<file path="config.mk">
export PLATFORM = asap7
export DESIGN_NAME = matrix_win_ctrl
export DESIGN_NICKNAME = d
export VERILOG_FILES = /design/src/rtl/matrix_pkg.sv /design/src/rtl/sync_edge_det.sv /design/src/rtl/matrix_win_ctrl.sv
export SDC_FILE = /design/constraint.sdc
export NUM_CORES = 1
export LEC_CHECK = 0
export BUFFER_PORTS_ARGS = -buffer_cell BUFx2_ASAP7_75t_R
export CORE_MARGIN = 0.75
export CORE_UTILIZATION = 45
export CORNER = BC
export CTS_BUF_LIST = BUFx2_ASAP7_75t_R
export CTS_CLUSTER_SIZE = 12
export DETAILED_ROUTE_END_ITERATION = 10
export PLACE_DENSITY_LB_ADDON = 0.15
export SYNTH_ARGS = -nofsm -noshare
export SYNTH_HDL_FRONTEND = slang
export SYNTH_SLANG_ARGS = --single-unit
</file>
<file path="constraint.sdc">
# times in ps, capacitances in fF
create_clock -name video_clk -period 260 [get_ports video_clk]
set_clock_uncertainty 5 [all_clocks]
set_input_delay 13 -clock video_clk [delete_from_list [all_inputs] [get_ports video_clk]]
set_output_delay 13 -clock video_clk [all_outputs]
set_load 0.5 [all_outputs]
</file>
<file path="src/rtl/matrix_pkg.sv">
// Shared types and constants for the 3x3 window sequencing controller.
// Counter width and window pipeline depth are fixed here for all users.
package matrix_pkg;

  localparam int CNT_W   = 12;
  localparam int WIN_LAT = 2;

  typedef logic [CNT_W-1:0] cnt_t;

  typedef enum logic [1:0] {
    WAIT_FRAME = 2'd0,
    PRIME      = 2'd1,
    RUN        = 2'd2,
    RESYNC     = 2'd3
  } state_t;

  typedef struct packed {
    logic vld;
    cnt_t x;
    cnt_t y;
  } win_stage_t;

endpackage

</file>
<file path="src/rtl/sync_edge_det.sv">
// Sync start detector: pulses on the cycle a sync input enters its
// active level, using one registered copy of the previous level.
module sync_edge_det #(
  parameter bit POL = 1'b1
) (
  input  logic clk,
  input  logic rst,
  input  logic sig,
  output logic start
);

  logic act;
  logic act_q;

  assign act = (sig == POL);

  always_ff @(posedge clk or posedge rst) begin
    if (rst) begin
      act_q <= 1'b0;
    end else begin
      act_q <= act;
    end
  end

  assign start = act & ~act_q;

endmodule

</file>
<file path="src/rtl/matrix_win_ctrl.sv">
// Line-buffer sequencing for a 3x3 window: tracks pixel position,
// drives FIFO/shift enables, flags valid windows, recovers from bad sync.
module matrix_win_ctrl
  import matrix_pkg::*;
#(
  parameter int IMG_WIDTH  = 1920,
  parameter int IMG_HEIGHT = 1080,
  parameter int VS_POL     = 1,
  parameter int HS_POL     = 1
) (
  input  logic        video_clk,
  input  logic        rst,
  input  logic        video_vs,
  input  logic        video_hs,
  input  logic        video_de,
  output logic        fifo_wr_en,
  output logic        fifo_rd_en,
  output logic        fifo_flush,
  output logic        shift_en,
  output logic        win_valid,
  output logic [11:0] win_x,
  output logic [11:0] win_y,
  output logic        frame_done,
  output logic        line_err,
  output logic        frame_err
);

  localparam cnt_t X_LAST = CNT_W'(IMG_WIDTH - 1);
  localparam cnt_t Y_LAST = CNT_W'(IMG_HEIGHT - 1);
  localparam cnt_t ONE    = CNT_W'(1);
  localparam cnt_t TWO    = CNT_W'(2);

  state_t     state;
  state_t     state_nxt;
  cnt_t       x_cnt;
  cnt_t       y_cnt;
  cnt_t       x_nxt;
  cnt_t       y_nxt;
  win_stage_t s1;

  logic vs_start;
  logic hs_start;
  logic active;
  logic accept;
  logic x_wrap;
  logic last_px;
  logic l_err;
  logic f_err;
  logic done_nxt;

  sync_edge_det #(
    .POL (VS_POL != 0)
  ) u_vs_det (
    .clk   (video_clk),
    .rst   (rst),
    .sig   (video_vs),
    .start (vs_start)
  );

  sync_edge_det #(
    .POL (HS_POL != 0)
  ) u_hs_det (
    .clk   (video_clk),
    .rst   (rst),
    .sig   (video_hs),
    .start (hs_start)
  );

  assign active  = (state == PRIME) || (state == RUN);
  assign accept  = active && video_de;
  assign x_wrap  = (x_cnt == X_LAST);
  assign last_px = accept && x_wrap && (y_cnt == Y_LAST);

  assign l_err = active && hs_start && (x_cnt != '0);

  // A vs_start landing on the last pixel is the next frame, not an error
  assign f_err = active && vs_start && !last_px
              && ((x_cnt != '0) || (y_cnt != '0));

  assign done_nxt = last_px && !l_err;

  always_comb begin
    state_nxt = state;
    x_nxt     = x_cnt;
    y_nxt     = y_cnt;
    unique case (state)
      WAIT_FRAME: begin
        if (vs_start) begin
          state_nxt = PRIME;
        end
      end
      PRIME, RUN: begin
        if (l_err || f_err) begin
          state_nxt = RESYNC;
          x_nxt     = '0;
          y_nxt     = '0;
        end else if (last_px) begin
          state_nxt = vs_start ? PRIME : WAIT_FRAME;
          x_nxt     = '0;
          y_nxt     = '0;
        end else if (accept) begin
          if (x_wrap) begin
            x_nxt = '0;
            y_nxt = y_cnt + ONE;
            if ((state == PRIME) && (y_cnt == ONE)) begin
              state_nxt = RUN;
            end
          end else begin
            x_nxt = x_cnt + ONE;
          end
        end
      end
      RESYNC: begin
        state_nxt = WAIT_FRAME;
      end
    endcase
  end

  always_ff @(posedge video_clk or posedge rst) begin
    if (rst) begin
      state      <= WAIT_FRAME;
      x_cnt      <= '0;
      y_cnt      <= '0;
      frame_done <= 1'b0;
      line_err   <= 1'b0;
      frame_err  <= 1'b0;
    end else begin
      state      <= state_nxt;
      x_cnt      <= x_nxt;
      y_cnt      <= y_nxt;
      frame_done <= done_nxt;
      line_err   <= l_err;
      frame_err  <= f_err;
    end
  end

  assign fifo_wr_en = accept && (y_cnt < Y_LAST);
  assign fifo_rd_en = accept && (y_cnt != '0);
  assign shift_en   = accept;
  assign fifo_flush = (state == RESYNC);

  // Two-stage window tag pipeline, matching the line-buffer datapath delay
  always_ff @(posedge video_clk or posedge rst) begin
    if (rst) begin
      s1        <= '0;
      win_valid <= 1'b0;
      win_x     <= '0;
      win_y     <= '0;
    end else begin
      s1.vld <= accept;
      if (accept) begin
        s1.x <= x_cnt;
        s1.y <= y_cnt;
      end
      win_valid <= s1.vld && (s1.x >= TWO) && (s1.y >= TWO);
      if (s1.vld) begin
        win_x <= s1.x - ONE;
        win_y <= s1.y - ONE;
      end
    end
  end

endmodule

</file>
==> results.yml, run 1 <==
floorplan:
  die_w_um: 13.3
  chipHeight_um: 13.3
  rows: 43
  die_area_um2: 177
  core_area_um2: 137
  start_util_pct: 45.9
  pin_count: 37
pwr:
  p_int_mw: 1.31
  p_leak_nw: 38.2
  p_switching_mw: 0.786
  seqPwrFrac_pct: 38.5
  p_sw_share_pct: 37.6
  power.density_mw_per_mm2: 28000
  power_frac_comb_pct: 50.6
  clockPowerShare_pct: 10.9
  ir_worst_vdd_v: 0.00800
clocking:
  h-tree-depth: 3
  clk_latency_ps: 50
  cts_buffers: 9
  cts_sinks: 81
  cts.root.buffer_cell: "BUFx2"
  clockBufferDepth: 2
  cts_tree: "done"
  cts.clk_slew.worst_paths_ps: 27
logic_synthesis:
  ys_ff_latch: 81
  synthCells: 416
  synthDistinctLibCells: 33
  seq_area_frac_synth_pct: 48.9
  synth_warnings: 1
  synth.cell_area_um2: 62.8
  synth_area_per_cell_um2: 0.151
run_status:
  status: "complete, no violations"
timing:
  fmax_mhz: 3920
  finalSetupViolCount: 0
  period_needed_ps: 255
  finalMaxSlewViolations: 0
  finalCritPeriodShare_pct: 98.0
  hold_violations: 0
  fin_tns_setup_ps: 0
  rsz0062_at_grt: "false"
  max_slew_margin_pct: 65.8
  worst_pin_slew_ps: 109
detailed_routing:
  ant_nets: 0
  vias_per_cell: 6.33
  drtIter0Drc: 91
  wire_per_inst_um: 1.67
  wirelength_um: 1100
  dr.pass1.iters: 4
  drcViolationCount: 0
  wl_m3_um: 550
  vias: 4181
  wl_m4_um: 76
  wirelength_m2_um: 452
global_routing:
  grt_max_degree: 34
  track_usage_pct: 8.01
  overflow: 0
  grt_first_pass_wirelength_um: 1830
  grt_pass1_vias: 3824
placement:
  routabilityCongestion: 0.504
  portBuffers: 36
  hpwlAfterDp_um: 805
critical_path:
  end_kind: "register"
  crit_path_max_fanout: 5
  startpoint: "state[0]"
  critPathKind: "register to register"
  arrival_ps: 297
  r2r-start: "state[0]"
  cp-start-kind: "register"
  required_ps: 302
worst_hold_path:
  min_from: "video_hs"
  hold_class: "input port to register"
final_layout:
  fin_nets: 574
  final_util_pct: 54.7
  synthToLayoutAreaGrowth_pct: 19.0
  layout-drive-gt1-share_pct: 33.4
  final_cell_mix: "DFFASRHQNx1 (81), TIEHIx1 (81), BUFx2 (60)"
  multi_input_area_um2: 28.4
  register_area_um2: 30.7
  n_fill_cell: 708
  antenna_cells: 0
flow_run:
  max-cap-violations: 0
-- cell families after synthesis --
family | after synthesis | synth area share [%]
AO/OA/AOI/OAI | 85 | 14.5
buffers and inverters | 63 | 5.83
flip-flops | 81 | 48.9
AND/OR/NAND/NOR | 159 | 23.8
XOR/XNOR | 27 | 6.92
other | 1 | 0.0697
-- worst max-delay path, stage by stage (launching register included) --
cell and delay [ps]:
DFFASRHQNx1 55, XNOR2x1 24, OR5x1 44, OR5x1 39, BUFx3 19, AO21x1 20, AO21x1 18, OA211x2 27
-- synthesized netlist by cell type, drive strengths merged --
| library cell | n | area (um^2) |
|---|---|---|
| AND3 | 44 | 4.11 |
| AND5 | 5 | 0.583 |
| DFFASRHQN | 81 | 30.7 |
| OA211 | 9 | 1.05 |
| AO32 | 1 | 0.117 |
| OAI21 | 8 | 0.933 |
| AND4 | 12 | 1.22 |
| OR4 | 8 | 0.816 |
| NOR3 | 1 | 0.160 |
| AO21 | 28 | 2.45 |
| OR3 | 15 | 1.31 |
| NAND2 | 20 | 1.75 |
| AND2 | 36 | 3.15 |
| OA21 | 11 | 1.12 |
| BUF | 21 | 1.82 |
| NOR2 | 8 | 0.700 |
| AO31 | 1 | 0.233 |
| XOR2 | 7 | 1.12 |
| AOI211 | 1 | 0.175 |
| OR5 | 5 | 0.598 |
| NAND3 | 1 | 0.160 |
| OR2 | 4 | 0.350 |
| XNOR2 | 20 | 3.22 |
| INV | 42 | 1.84 |
| TIEHI | 1 | 0.0437 |
| AOI21 | 26 | 3.03 |
-- path summary, 6_finish.rpt --
| path | to | slack [ps] | depth (start not counted) |
|---|---|---|---|
| worst max-delay path | y_cnt[4] | 5 | 7 |
| worst min-delay path | u_hs_det.act_q | 4 | 5 |
| worst max register to register | y_cnt[4] | 5 | 7 |
| worst min register to register | s1[18] | 39 | 1 |
| max in group asynchronous | win_y[8] | 214 | 5 |
| min in group asynchronous | s1[11] | 5 | 5 |
-- flip-flops by register name (all words and copies together) (netlist names) --
| signal | count |
|---|---|
| u_hs_det.act_q | 1 |
| line_err | 1 |
| win_valid | 1 |
| frame_done | 1 |
| state | 2 |
| x_cnt | 12 |
| u_vs_det.act_q | 1 |
| s1 | 25 |
| frame_err | 1 |
| win_y | 12 |
| y_cnt | 12 |
| win_x | 12 |
-- timing repair --
item,in CTS,in global routing
resized for setup,0,1
hold endpoints to repair,30,0
endpoints found under the setup margin,0,6
hold buffers,12,0
setup buffers,0,2
-- routing by layer --
metal / share of wire, % / global-route usage, % / vias up
M5: 1.9 / 2.19 / 0
M1: - / - / 1639
M3: 50 / 15.8 / 172
M6: 0 / 0 / 0
M2: 41 / 18.9 / 2343
M4: 6.9 / 2.41 / 27
M7: 0 / 0 / -
-- layout make-up --
class	count	share of cell area, %
flip-flops and latches	81	41.1
multi-input cells	271	38.0
repair buffers	83	8.80
tie cells	81	4.74
well taps	86	3.36
inverters	42	2.48
clock buffers	12	1.17
clock inverters	4	0.351
-- metrics by stage --
stage	hold slack, ps	cells	instance area, um^2	total power, mW	setup WS, ps
6_report	3.72	660	74.7	2.09	5.16
5_1_grt	0.354	660	74.7	2.18	1.16
4_1_cts	2.27	658	74.5	2.10	4.50
3_5_place_dp	10.4	630	72.5	1.88	8.26
3_3_place_gp	10.2	630	72.5	1.87	12.2
2_1_floorplan	-1.97	496	66.3	1.71	1.66
-- power groups by stage --
stage / Sequential [mW] / Combinational [mW] / Clock [mW]
3_5_place_dp: 0.823 / 1.06 / 0
6_report: 0.806 / 1.06 / 0.228
5_1_grt: 0.820 / 1.12 / 0.246
4_1_cts: 0.808 / 1.06 / 0.231
3_3_place_gp: 0.820 / 1.05 / 0
2_1_floorplan: 0.801 / 0.908 / 0
Note: power is estimated with default switching activity, not from simulation.
==> run 2, diff against run 1 <==
--- a/config.mk
+++ b/config.mk
@@ -5,6 +5,7 @@
 export SDC_FILE = /design/constraint.sdc
 export NUM_CORES = 1
 export LEC_CHECK = 0
+export ABC_AREA = 1
 export BUFFER_PORTS_ARGS = -buffer_cell BUFx2_ASAP7_75t_R
 export CORE_MARGIN = 0.75
 export CORE_UTILIZATION = 45
==> run 2 against run 1 <==
Effect of this change: largest power group unchanged; non-clock buffer count shrank 11; critical path type unchanged; core utilization decreased by 1.3 points; final area up 6.4%; combinational power is essentially flat; sequential share of layout area down 2.5 points.
==> results.yml, run 2 <==
run_status:
  status: "complete, no violations"
critical_path:
  reg2reg_slack_ps: 9
  crit_top_cell: "NAND2x1"
  r2r-end: "y_cnt[11]"
  slowest_stage: "DFFASRHQNx1"
  cp_cell_sequence: "NOR2x2 > NAND2x1 > NOR2x1 > AND2x2 > NAND2x1 > NOR2x1 > NAND2x1 > XOR2x2 > NAND2x1 > OAI21x1"
  crit_path_max_fanout: 5
  critPathKind: "register to register"
  r2r-start: "y_cnt[0]"
  worst-r2r-cell-count: 10
  path_delay_family: "simple AND/OR/NAND/NOR gates"
  crit_path_max_incr_delay_ps: 64
  cp-start-kind: "register"
  cp_num_buf_inv: 0
  required_ps: 291
  arrival_ps: 281
  startpoint: "y_cnt[0]"
  end_kind: "register"
logic_synthesis:
  synth.area.top_cells: "DFFASRHQNx1 (45%), NOR2x1 (9.0%), AO21x1 (6.7%)"
  ys_ff_latch: 81
  synthDistinctLibCells: 36
  synthCells: 502
  synth_top_cell_by_area: "DFFASRHQNx1"
  async_flop_share_pct: 100
  synth_warnings: 1
  seq_area_frac_synth_pct: 45.1
  synth.cell_area_um2: 68.1
  synth_most_common_cell: "DFFASRHQNx1"
  synth_flop_cell: "DFFASRHQNx1"
  netlist_top_cells_count: "DFFASRHQNx1 (81), INVx1 (80), NOR2x1 (70), AO21x1 (52), NAND2x1 (50)"
  synth_area_per_cell_um2: 0.136
  synth_top_area_share_pct: 45.1
timing:
  period_needed_ps: 251
  fin_tns_setup_ps: 0
  hold_violations: 0
  fmax_mhz: 3990
  finalSetupViolCount: 0
  max_slew_margin_pct: 70.0
  finalMaxSlewViolations: 0
  finalCritPeriodShare_pct: 96.4
  worst_pin_slew_ps: 96.1
  rsz0062_at_grt: "false"
worst_hold_path:
  hold_path_end: "u_vs_det.act_q"
  min_from: "video_vs"
  hold_class: "input port to register"
  min_path_cells: 5
clocking:
  cts_tree: "done"
  cts_sinks: 81
  cts.root.buffer_cell: "BUFx2"
  cts_buffers: 9
  clk_latency_ps: 49
  h-tree-depth: 3
  cts.clk_slew.worst_paths_ps: 30
  cts_resized: 0
  clockBufferDepth: 2
placement:
  placed_cells: 701
  hpwlAfterDp_um: 951
  placed_cell_area_um2: 76.5
  routabilityCongestion: 0.562
  portBuffers: 36
global_routing:
  grt_pass1_vias: 4195
  grt_first_pass_wirelength_um: 2050
  overflow: 0
  grt_max_degree: 43
  track_usage_pct: 8.41
pwr:
  clockPowerShare_pct: 12.3
  p_leak_nw: 37.6
  p_sw_share_pct: 45.0
  p_switching_mw: 0.865
  power.density_mw_per_mm2: 24200
  ir_worst_vdd_v: 0.00481
  seqPwrFrac_pct: 32.4
  p_int_mw: 1.06
  power_frac_comb_pct: 55.2
  finalPower_mw: 1.92
detailed_routing:
  ant_nets: 0
  drcViolationCount: 0
  wirelength_m2_um: 526
  wl_m4_um: 74
  wirelength_um: 1260
  wire_per_inst_um: 1.70
  wl_m3_um: 633
  vias_per_cell: 6.13
  dr.pass1.iters: 3
  vias: 4528
  drtIter0Drc: 95
floorplan:
  start_util_pct: 45.7
  core_area_um2: 149
  die_w_um: 13.8
  die_area_um2: 191
  rows: 45
  chipHeight_um: 13.8
  pin_count: 37
flow_run:
  max-cap-violations: 0
final_layout:
  final_util_pct: 53.3
  antenna_cells: 0
  final_cells: 739
  layout-drive-gt1-share_pct: 23.6
  fin_nets: 649
  fin_area_um2: 79.4
  final_cell_mix: "DFFASRHQNx1 (81), TIEHIx1 (81), INVx1 (79)"
  synthToLayoutAreaGrowth_pct: 16.6
  largest_reg_flops: 25
  regMostFlops: "s1"
run 2: cell count changes after synthesis, sizes merged, moves of 10 or more:
| cell | change |
|---|---|
| AND3 | -23 |
| AND2 | -16 |
| OAI21 | +11 |
| NAND2 | +33 |
| INV | +41 |
| AND4 | -10 |
| XNOR2 | -19 |
| AO21 | +25 |
| NAND3 | +10 |
| OR3 | -15 |
| NOR2 | +64 |
| AOI21 | -14 |
run 2: worst max path at each step:
stage / endpoint / slack [ps] / depth (start not counted)
floorplan: state[1] / 28 / 9
global placement: state[0] / 13 / 8
detailed placement: state[0] / 7 / 8
CTS: state[0] / 0.7 / 8
global route: state[1] / 2 / 10
finish: y_cnt[11] / 9 / 10
run 2: area by class of cell:
| cell class | instances | area [um^2] |
|---|---|---|
| clock buffers | 11 | 0.802 |
| clock inverters | 5 | 0.394 |
| fillers | 802 | 69.5 |
| inverters | 83 | 3.86 |
| multi-input cells | 316 | 31.9 |
| flip-flops and latches | 81 | 30.7 |
| well taps | 90 | 2.62 |
| tie cells | 81 | 3.54 |
| repair buffers | 72 | 5.61 |
run 2: power by group through the flow:
| stage | logic [mW] | registers, mW | clock network [mW] |
|---|---|---|---|
| floorplan | 0.882 | 0.614 | 0 |
| global placement | 1.01 | 0.638 | 0 |
| detailed placement | 1.02 | 0.638 | 0 |
| CTS | 1.03 | 0.626 | 0.242 |
| global route | 1.12 | 0.632 | 0.256 |
| finish | 1.06 | 0.623 | 0.237 |
run 2: what timing repair did:
action                                 CTS  global route
endpoints found under the hold margin   89             1
setup endpoints to repair                0            14
hold buffers                            14             1
setup buffers                            0             7
run 2: cell families after synthesis:
family                    Yosys count  share of synthesized area [%]
AOI/OAI and AO/OA                 117                           18.1
xor gates and xnor gates            8                           1.88
buffers and inverters             104                           8.05
DFF                                81                           45.1
other                               1                         0.0642
and+or+nand+nor                   191                           26.9
run 2: metrics by stage:
stage | hold WS, ps | setup slack [ps]
2_1_floorplan | -1.97 | 27.6
3_3_place_gp | 9.88 | 12.7
3_5_place_dp | 10.2 | 7.42
4_1_cts | 1.51 | 0.727
5_1_grt | 0.203 | 1.51
6_report | 3.50 | 9.47
run 2: worst register-to-register path, delay by kind of cell (launching register included):
kind | cells | stage delay (ps)
xor gates and xnor gates | 1 | 25
and+or+nand+nor | 8 | 134
DFF | 1 | 64
AOI/OAI and AO/OA | 1 | 10
run 2: per-layer routing:
| metal | up-vias | GRT usage [%] | share of wire, % |
|---|---|---|---|
| M6 | 0 | 0 | 0 |
| M3 | 179 | 17.3 | 50 |
| M4 | 26 | 1.78 | 5.9 |
| M2 | 2525 | 19.7 | 42 |
| M1 | 1798 | - | - |
| M5 | 0 | 2.32 | 1.8 |
| M7 | - | 0 | 0 |
==> run 3, diff against run 2 <==
--- a/config.mk
+++ b/config.mk
@@ -14,6 +14,7 @@
 export CTS_CLUSTER_SIZE = 12
 export DETAILED_ROUTE_END_ITERATION = 10
 export PLACE_DENSITY_LB_ADDON = 0.15
+export SETUP_SLACK_MARGIN = 20.0
 export SYNTH_ARGS = -nofsm -noshare
 export SYNTH_HDL_FRONTEND = slang
 export SYNTH_SLANG_ARGS = --single-unit
==> run 3 against run 2 <==
Effect of this change: sequential power down 1%; global-route usage grew 0.16 points; combinational power up 5%; sequential share of layout area fell by 1.3 points; die area stayed put; register-to-register slack improved by 15 ps; non-clock buffer count grew 29; fmax is 6.3% higher; cell count is 3.9% higher; hold slack worse by 0.95 ps; critical path type unchanged; largest cell class unchanged.
==> results.yml, run 3 (synthesized netlist as in run 2, its figures left out) <==
clocking:
  h-tree-depth: 3
  clockBufferDepth: 2
  clk_latency_ps: 51
  cts.clk_slew.worst_paths_ps: 31
  cts_sinks: 81
  cts.root.buffer_cell: "BUFx2"
  cts_tree: "done"
  cts_buffers: 9
critical_path:
  reg2reg_slack_ps: 24
  cp_num_buf_inv: 3
  r2r-start: "y_cnt[0]"
  cp-start-kind: "register"
  slowest_stage: "DFFASRHQNx1"
  end_kind: "register"
  crit_top_cell: "AOI21x1"
  startpoint: "y_cnt[0]"
  worst-r2r-cell-count: 10
  r2r-end: "x_cnt[8]"
  path_delay_family: "buffers and inverters"
  critPathKind: "register to register"
  crit_cells: 10
  arrival_ps: 267
  crit_path_max_fanout: 7
  required_ps: 292
  crit_path_max_incr_delay_ps: 57
  cp_cell_sequence: "BUFx3 > NAND2x1 > NOR2x1 > AND3x2 > AOI21x1 > AOI211x1 > BUFx5 > BUFx6f > OAI21x1 > AOI21x1"
floorplan:
  core_area_um2: 149
  pin_count: 37
  rows: 45
  chipHeight_um: 13.8
  start_util_pct: 45.7
  die_w_um: 13.8
  die_area_um2: 191
detailed_routing:
  ant_nets: 0
  wirelength_um: 1300
  drtIter0Drc: 86
  vias_per_cell: 6.10
  vias: 4684
  wire_per_inst_um: 1.69
  dr.pass1.iters: 2
  drcViolationCount: 0
final_layout:
  multi_input_area_um2: 32.0
  fin_nets: 678
  largest_reg_flops: 25
  layout-drive-gt1-share_pct: 27.3
  antenna_cells: 0
  n_fill_cell: 808
  fin_area_um2: 82.2
  synthToLayoutAreaGrowth_pct: 20.7
  register_area_um2: 30.7
  final_cells: 768
  regMostFlops: "s1"
  final_cell_mix: "DFFASRHQNx1 (81), TIEHIx1 (81), INVx1 (79)"
timing:
  finalSetupViolCount: 0
  max_slew_margin_pct: 72.1
  hold_violations: 0
  fin_tns_setup_ps: 0
  rsz0062_at_grt: "true"
  fmax_mhz: 4240
  period_needed_ps: 236
  worst_pin_slew_ps: 89.4
  finalCritPeriodShare_pct: 90.6
  whs_ps: 2.55
  finalMaxSlewViolations: 0
pwr:
  p_leak_nw: 41.9
  power.density_mw_per_mm2: 23900
  ir_worst_vdd_v: 0.00449
global_routing:
  track_usage_pct: 8.57
  overflow: 0
  grt_max_degree: 43
  grt_pass1_vias: 4276
  grt_first_pass_wirelength_um: 2100
placement:
  placed_cell_area_um2: 76.5
  portBuffers: 36
  hpwlAfterDp_um: 951
  placed_cells: 701
  routabilityCongestion: 0.562
worst_hold_path:
  hold_path_end: "u_hs_det.act_q"
  min_from: "video_hs"
  min_path_cells: 5
  hold_class: "input port to register"
flow_run:
  max-cap-violations: 0
run_status:
  status: "complete, no violations"
-- run 3: worst max path at each step --
stage           endpoint
2_1_floorplan   state[1]
5_1_grt         x_cnt[8]
6_report        x_cnt[8]
4_1_cts        y_cnt[11]
3_5_place_dp    state[0]
3_3_place_gp    state[0]
-- run 3: cell type report --
class | count | share of cell area (%)
Tap cell | 90 | 3.19
Tie cell | 81 | 4.31
Inverter | 83 | 4.70
Clock buffer | 11 | 0.975
Clock inverter | 5 | 0.479
Timing Repair Buffer | 101 | 10.1
Multi-Input combinational cell | 316 | 38.9
Sequential cell | 81 | 37.3
-- run 3: metal layers --
layer | vias to the layer above | wire length (um) | track usage (%)
M7 | - | 0 | 0
M6 | 0 | 0 | 0
M5 | 0 | 16 | 2.28
M4 | 23 | 86 | 1.78
M3 | 218 | 662 | 17.6
M2 | 2587 | 535 | 20.2
M1 | 1856 | - | -
-- run 3: repair_timing --
item | in CTS | in global routing
endpoints found under the hold margin | 89 | 1
hold buffers | 15 | 1
setup buffers | 15 | 20
pin swaps | 3 | 10
gates resized for setup | 1 | 3
endpoints found under the setup margin | 22 | 21
-- run 3: worst reg2reg max path: cells and delay by family, from the launching register on --
family | cells | stage delay (ps)
DFF | 1 | 57
AOI/OAI and AO/OA | 4 | 53
buffers and inverters | 3 | 62
and+or+nand+nor | 3 | 46
-- run 3: metrics by stage --
step | total power, mW | utilization [%] | setup WS [ps]
3_5_place_dp | 1.66 | 51.4 | 7.42
2_1_floorplan | 1.50 | - | 27.6
4_1_cts | 1.95 | 53.9 | 20.6
6_report | 1.96 | 55.2 | 24.4
3_3_place_gp | 1.65 | 51.4 | 12.7
5_1_grt | 2.05 | 55.2 | 16.1
-- run 3: where the power goes --
part	internal [mW]	switching (mW)	total [mW]
combinational	0.490	0.618	1.11
sequential	0.528	0.0864	0.614
clock	0.0678	0.172	0.240
total	1.09	0.876	1.96
